### config.mk
export PLATFORM = asap7
export DESIGN_NAME = piso_shift_tx_flat
export DESIGN_NICKNAME = d
export VERILOG_FILES = /design/src/rtl/piso_shift_tx_pkg.sv /design/src/rtl/piso_shift_tx_if.sv /design/src/rtl/piso_shift_tx.sv /design/src/flat_wrapper.sv
export SDC_FILE = /design/constraint.sdc
export NUM_CORES = 1
export LEC_CHECK = 0
export ABC_AREA = 1
export BUFFER_PORTS_ARGS = -buffer_cell BUFx2_ASAP7_75t_R
export CORE_AREA = 1 1 6.5 6.7
export CORNER = BC
export DETAILED_ROUTE_END_ITERATION = 8
export DIE_AREA = 0 0 7.5 7.7
export GPL_ROUTABILITY_DRIVEN = 0
export HOLD_SLACK_MARGIN = 10.0
export MAX_ROUTING_LAYER = M5
export SYNTH_ARGS = -nofsm -noshare
export SYNTH_HDL_FRONTEND = slang
export SYNTH_SLANG_ARGS = --single-unit
### constraint.sdc
# times in ps, capacitances in fF
create_clock -name clock -period 170 [get_ports clock]
set_clock_uncertainty 10 [all_clocks]
set_input_delay 34 -clock clock [delete_from_list [all_inputs] [get_ports clock]]
set_output_delay 34 -clock clock [all_outputs]
set_load 5 [all_outputs]
### src/rtl/piso_shift_tx_pkg.sv
// Shared definitions for the parallel-in / serial-out transmitter:
// FSM state encodings and the default word width.
package piso_shift_tx_pkg;

   // Two-state controller; encodings are fixed so that downstream tools and
   // waveform viewers always see IDLE as 0 and SHIFT as 1.
   typedef enum logic {
      ST_IDLE  = 1'b0,
      ST_SHIFT = 1'b1
   } tx_state_t;

   // Word width used when the instantiating block does not override it.
   localparam int DEFAULT_WIDTH = 8;

endpackage : piso_shift_tx_pkg

### src/rtl/piso_shift_tx_if.sv
// Load handshake and serial output bundle of the transmitter.
// The master side supplies words and stall; the slave side is the
// transmitter itself, which returns ready, the serial stream and status.
interface piso_shift_tx_if
   import piso_shift_tx_pkg::*;
#(
   parameter int WIDTH = DEFAULT_WIDTH
);

   logic [WIDTH-1:0] ld_data;
   logic             ld_valid;
   logic             ld_ready;
   logic             stall;
   logic             q;
   logic             q_valid;
   logic             busy;
   logic             done;

   modport master (
      output ld_data,
      output ld_valid,
      output stall,
      input  ld_ready,
      input  q,
      input  q_valid,
      input  busy,
      input  done
   );

   modport slave (
      input  ld_data,
      input  ld_valid,
      input  stall,
      output ld_ready,
      output q,
      output q_valid,
      output busy,
      output done
   );

endinterface : piso_shift_tx_if

### src/rtl/piso_shift_tx.sv
// Parallel-in / serial-out transmitter. A word is taken through a
// valid/ready handshake and presented one bit per clock on q, with q_valid
// marking every data bit and a single-cycle done pulse after the last one.
// q is registered and the status outputs decode straight from the state
// register, so neither ld_valid nor stall has a combinational path to q.
module piso_shift_tx
   import piso_shift_tx_pkg::*;
#(
   parameter int WIDTH     = DEFAULT_WIDTH,
   parameter bit LSB_FIRST = 1'b1,
   parameter bit IDLE_LVL  = 1'b1
) (
   input logic            clock,
   input logic            clear,
   piso_shift_tx_if.slave bus
);

   localparam int             CW       = $clog2(WIDTH);
   localparam logic [CW-1:0]  LAST_IDX = CW'(WIDTH - 1);

   tx_state_t        state;
   tx_state_t        next_state;
   logic [WIDTH-1:0] shift_reg;
   logic [WIDTH-1:0] shifted_reg;
   logic [CW-1:0]    bit_count;
   logic             q_reg;
   logic             done_reg;
   logic             first_bit;
   logic             next_bit;
   logic             load_word;
   logic             advance_bit;
   logic             finish_word;

   // State register; clear aborts any word in flight immediately.
   always_ff @(posedge clock or negedge clear) begin
      if (!clear) begin
         state <= ST_IDLE;
      end else begin
         state <= next_state;
      end
   end

   // Next-state decode and the three datapath strobes (load, advance, finish).
   always_comb begin
      next_state  = state;
      load_word   = 1'b0;
      advance_bit = 1'b0;
      finish_word = 1'b0;
      case (state)
         ST_IDLE: begin
            if (bus.ld_valid) begin
               load_word  = 1'b1;
               next_state = ST_SHIFT;
            end
         end
         ST_SHIFT: begin
            if (!bus.stall) begin
               if (bit_count == LAST_IDX) begin
                  finish_word = 1'b1;
                  next_state  = ST_IDLE;
               end else begin
                  advance_bit = 1'b1;
               end
            end
         end
         default: begin
            next_state = ST_IDLE;
         end
      endcase
   end

   // Bit-order selection: which bit goes out on load, which follows it, and
   // how the register moves so the following bit is always in the same place.
   always_comb begin
      first_bit   = 1'b0;
      next_bit    = 1'b0;
      shifted_reg = shift_reg;
      if (LSB_FIRST) begin
         first_bit   = bus.ld_data[0];
         next_bit    = shift_reg[1];
         shifted_reg = {1'b0, shift_reg[WIDTH-1:1]};
      end else begin
         first_bit   = bus.ld_data[WIDTH-1];
         next_bit    = shift_reg[WIDTH-2];
         shifted_reg = {shift_reg[WIDTH-2:0], 1'b0};
      end
   end

   // Shift register, bit counter, serial output and done pulse. A stalled
   // cycle asserts none of the strobes, so everything simply holds.
   always_ff @(posedge clock or negedge clear) begin
      if (!clear) begin
         shift_reg <= '0;
         bit_count <= '0;
         q_reg     <= IDLE_LVL;
         done_reg  <= 1'b0;
      end else begin
         done_reg <= finish_word;
         if (load_word) begin
            shift_reg <= bus.ld_data;
            bit_count <= '0;
            q_reg     <= first_bit;
         end else if (advance_bit) begin
            shift_reg <= shifted_reg;
            bit_count <= bit_count + CW'(1);
            q_reg     <= next_bit;
         end else if (finish_word) begin
            q_reg <= IDLE_LVL;
         end
      end
   end

   assign bus.q        = q_reg;
   assign bus.q_valid  = (state == ST_SHIFT);
   assign bus.busy     = (state == ST_SHIFT);
   assign bus.ld_ready = (state == ST_IDLE);
   assign bus.done     = done_reg;

endmodule : piso_shift_tx

### src/flat_wrapper.sv
// flat-port wrapper written by rule: the top's interface ports become plain ports
module piso_shift_tx_flat import piso_shift_tx_pkg::*;
#(
   parameter int WIDTH     = DEFAULT_WIDTH,
   parameter bit LSB_FIRST = 1'b1,
   parameter bit IDLE_LVL  = 1'b1
)
  (clock, clear, bus_ld_data, bus_ld_valid, bus_stall, bus_ld_ready, bus_q, bus_q_valid, bus_busy, bus_done);
  piso_shift_tx_if #(.WIDTH(WIDTH)) bus_i ();
  input logic clock;
  input logic clear;
  input wire logic [$bits(bus_i.ld_data)-1:0] bus_ld_data;
  input wire logic [$bits(bus_i.ld_valid)-1:0] bus_ld_valid;
  input wire logic [$bits(bus_i.stall)-1:0] bus_stall;
  output wire logic [$bits(bus_i.ld_ready)-1:0] bus_ld_ready;
  output wire logic [$bits(bus_i.q)-1:0] bus_q;
  output wire logic [$bits(bus_i.q_valid)-1:0] bus_q_valid;
  output wire logic [$bits(bus_i.busy)-1:0] bus_busy;
  output wire logic [$bits(bus_i.done)-1:0] bus_done;
  assign bus_i.ld_data = bus_ld_data;
  assign bus_i.ld_valid = bus_ld_valid;
  assign bus_i.stall = bus_stall;
  assign bus_ld_ready = bus_i.ld_ready;
  assign bus_q = bus_i.q;
  assign bus_q_valid = bus_i.q_valid;
  assign bus_busy = bus_i.busy;
  assign bus_done = bus_i.done;
  piso_shift_tx #(.WIDTH(WIDTH), .LSB_FIRST(LSB_FIRST), .IDLE_LVL(IDLE_LVL)) u_core (.clock(clock), .clear(clear), .bus(bus_i));
endmodule
After elaboration in Yosys (flattened, before gate mapping)
Cells that the tools add are included.
- bits in registers: 14
- input bits: 12
- add/subtract/negate cells: 1
- eq/ne operators: 1
- muxes and demuxes: 17
- bitwise gates (word level): 1
- reductions and logical operators: 2
- operators by type and width (cell ; count):
    $mux 8 ; 2
    $mux 1 ; 12
    $mux 3 ; 2
    $add 3x1->3 const B ; 1
    $eq 3x3->1 const B ; 1
    $reduce_bool 3->1 ; 1
    $pmux 1 s2 ; 1
    $reduce_bool 2->1 ; 1
    $not 1->1 ; 1

Depth between registers and ports, before layout
- depth after elaboration: 7
- gate-level depth with buffers: 6
- gate-level depth less buffers: 5

Worst setup path after synthesis
No wires, ideal clock.
- path type: register to register
- start: register u_core.state, in the netlist u_core.bus.busy
- end: register u_core.shift_reg[1]
- library setup time: 15.1 ps
- data arrival time: 162.2 ps
- required time: 144.9 ps
- path slack: -17.2 ps
- stages on the path, launching flop included: 7
- clock period less this slack: 187.2 ps
- path through: DFFASRHQNx1 -> NAND2x1 -> BUFx6f -> NOR2x1 -> NOR2x1 -> NAND2x1 -> NAND2x1
- word-level cells in the longest chain between the ends: 2
- elaborated cells between the ends (all ways): 4
- those cells by class: mux: 3; reduce/logical: 1
- RTL lines (what ; RTL line ; source):
    start, declared ; piso_shift_tx.sv:21 ; tx_state_t state;
    start signal, assigned ; piso_shift_tx.sv:39 ; state <= next_state;
    $mux 1 ; piso_shift_tx.sv:49 ; case (state)
    $mux 8 or $reduce_bool 2->1 (tied branches) ; n/a ;
    end signal, assigned ; piso_shift_tx.sv:100 ; shift_reg <= bus.ld_data;
    end signal, assigned ; piso_shift_tx.sv:104 ; shift_reg <= shifted_reg;
    end, declared ; piso_shift_tx.sv:23 ; logic [WIDTH-1:0] shift_reg;
Several ways; a longest one is shown, not always the timed one.
A chain may end at the register's enable or synchronous reset.

Worst setup path after layout
- start: register u_core.state, in the netlist u_core.bus.busy
- end: output bus_busy
- RTL lines (what ; RTL line ; source):
    end, declared ; flat_wrapper.sv:18 ; output wire logic [$bits(bus_i.busy)-1:0] bus_busy;
No word-level cell between the ends.

==> qor.yml <==
vias_per_cell: 4.92
power_per_cell_area_nw_per_um2: 44300
die_area_um2: 57.8
wl_m3_um: 90
reg2reg_slack_ps: 7
yosys_warnings: 1
crit_top_cell: "BUFx3"
crit_end: "bus_busy"
io_pins: 17
final_max_slew_viol_count: 0
ys_ff_latch: 13
final-seq-area_um2: 4.93
wl_per_cell_um: 1.09
clock_power_share: 0.096
r2r_end: "u_core.shift_reg[3]"
drive_above_1_share: 0.326
worst_pin_slew_ps: 60.8
cts_buffer_depth: 2
yosysTopAreaCell: "DFFASRHQNx1"
crit_path_top_delay_cell: "DFFASRHQNx1"
critPathCaptureType: "primary output"
synth_area_um2: 11.5
start_util: 0.392
synth_xor_area_frac: 0
p_comb_frac: 0.610
r2r-start: "u_core.bus.busy"
clkTransAtPathRegs_ps: 17
netlist_instances: 88
wl_m4_um: 11
coreArea_um2: 29.5
min_period_ps: 163
vias: 861
htreeDepth: 1
synth.distinct_cells: 18
peakVddDrop_mv: 18.7
timing.final.crit_share: 0.961
post-route-util: 0.545
layout_commonest_cell: "BUFx2"
rsz0062_at_grt: "no"
grt_pass1_wl_um: 340
most-common-layout-cells: "BUFx2 (23), NAND2x1 (21), NOR2x1 (18)"
crit_fanout: 3
critPathLaunch: "u_core.bus.busy"
ant_nets: 0
final_nets: 148
port-buffer-count: 16
wl_um: 191
drc: 0
fmax_ghz: 6.12
fp.dieW_um: 7.50
multi_input_area_um2: 5.74
swShare: 0.458
synth_comb_area_leader: "simple AND/OR/NAND/NOR gates"
diodes: 0
p_leak_nw: 8.15
synth.avg_cell_area_um2: 0.131
synth_compound_area_frac: 0.119
synth_top_area_frac: 0.427
cts_tree: "built"
worstSetupStartpointType: "flip-flop"
finalHoldViolCount: 0
drt_first_pass_iters: 2
intPower_mw: 0.385
cts_num_sinks: 13
slowest_delay_ps: 44
numCtsBuffers: 3
grt_start_max_net_pins: 13
die_y_um: 7.70
crit_type: "reg -> out"
synthSimpleGateAreaFrac: 0.374
setup_tns_ps: 0
synth_fa_ha_area_frac: 0
yosys-top-cells-area: "DFFASRHQNx1 (43%), NAND2x1 (17%), NOR2x1 (14%)"
grt_usage: 0.0601
overflow: 0
clk_latency_ps: 30
fin_ws_ps: 6.70
cp.arrival_ps: 119
fill_cells: 178
rows: 20
post-place-ws_ps: 2.74
routedLengthm2_um: 78
area_delta_synth_final_pct: 39.1
switching_power_mw: 0.326
drt_iter0_drc: 10
relSlewSlack: 0.810
max-cap-violations: 0
hp-class: "in -> reg"
outcome: "finished clean"
path_cells: "BUFx3, INVx2, BUFx3"
root_buffer: "BUFx2"
yosysSeqAreaShare: 0.427
largest_reg_flops: 7
grt_pass1_vias: 801
dp_hpwl_um: 148
p_seq_frac: 0.295
worst-r2r-cell-count: 7
required_ps: 126
setup_viol: 0
[synth_stat cells]
cell and n:
AND2x2 1, NOR2x1 18, AOI21x1 5, NAND2x1 22, OAI21x1 4, NOR2x2 1, AND3x1 1, AND2x6 1
OA22x2 1, NOR3x1 1, BUFx6f 1, BUFx2 1, AO21x1 2, INVx1 13, DFFASRHQNx1 13, NAND3x1 1
INVx4 1, TIEHIx1 1
[stage by stage]
| stage | cells | power [mW] | hold WS, ps | instance area, um2 |
|---|---|---|---|---|
| 2_1_floorplan | 100 | 0.528 | -1.79 | 12.1 |
| 3_3_place_gp | 161 | 0.608 | 28.4 | 14.8 |
| 3_5_place_dp | 161 | 0.608 | 28.5 | 14.8 |
| 4_1_cts | 171 | 0.686 | 12.6 | 15.5 |
| 5_1_grt | 175 | 0.739 | 13.8 | 16.0 |
| 6_report | 175 | 0.711 | 14.7 | 16.0 |
[metal layers]
layer | part of all wire | vias to the layer above | track usage
M2 | 0.41 | 463 | 0.101
M5 | 0.052 | 0 | 0.0259
M3 | 0.47 | 40 | 0.0886
M6 | 0 | 0 | -
M7 | 0 | - | -
M4 | 0.058 | 15 | 0.0113
M1 | - | 343 | -
[repair_timing]
item / CTS / global route
endpoints found under the hold margin: 14 / 0
gates resized for setup: 0 / 4
pin swaps: 0 / 11
hold buffers: 5 / 0
setup buffers: 1 / 5
setup endpoints to repair: 3 / 8
[critical path: cells and delay by family (launching register included)]
family,cells,cell delay [ps]
buffers and inverters,3,44
DFF,1,44
[cell type report]
cell class	instances	share of cell area
inverters	14	0.0418
repair buffers	33	0.166
well taps	40	0.0727
multi-input cells	58	0.358
tie cells	13	0.0355
clock buffers	4	0.0182
flip-flops and latches	13	0.307
[kinds of logic (layout without fill, tap and decap cells)]
group | after synthesis | in the layout
AO/OA/AOI/OAI | 12 | 12
other | 1 | 13
buffers and inverters | 16 | 51
AND/OR/NAND/NOR | 46 | 46
flip-flops | 13 | 13
[power by group through the flow]
stage / registers [mW] / clock network [mW] / logic (mW)
global placement: 0.215 / 0 / 0.393
CTS: 0.210 / 0.0697 / 0.406
finish: 0.210 / 0.0679 / 0.433
floorplan: 0.226 / 0 / 0.303
global route: 0.213 / 0.0726 / 0.453
detailed placement: 0.215 / 0 / 0.393
[worst min path at each step]
stage | from | to | slack (ps) | depth (start not counted)
floorplan | clear | u_core.bus.q | -2 | 0
global placement | clear | u_core.shift_reg[1] | 28 | 1
detailed placement | clear | u_core.shift_reg[6] | 28 | 1
CTS | bus_ld_valid | u_core.bus.busy | 13 | 2
global route | bus_ld_valid | u_core.bus.busy | 14 | 2
finish | bus_ld_valid | u_core.bus.busy | 15 | 2
Note: power is estimated with default switching activity, not from simulation.
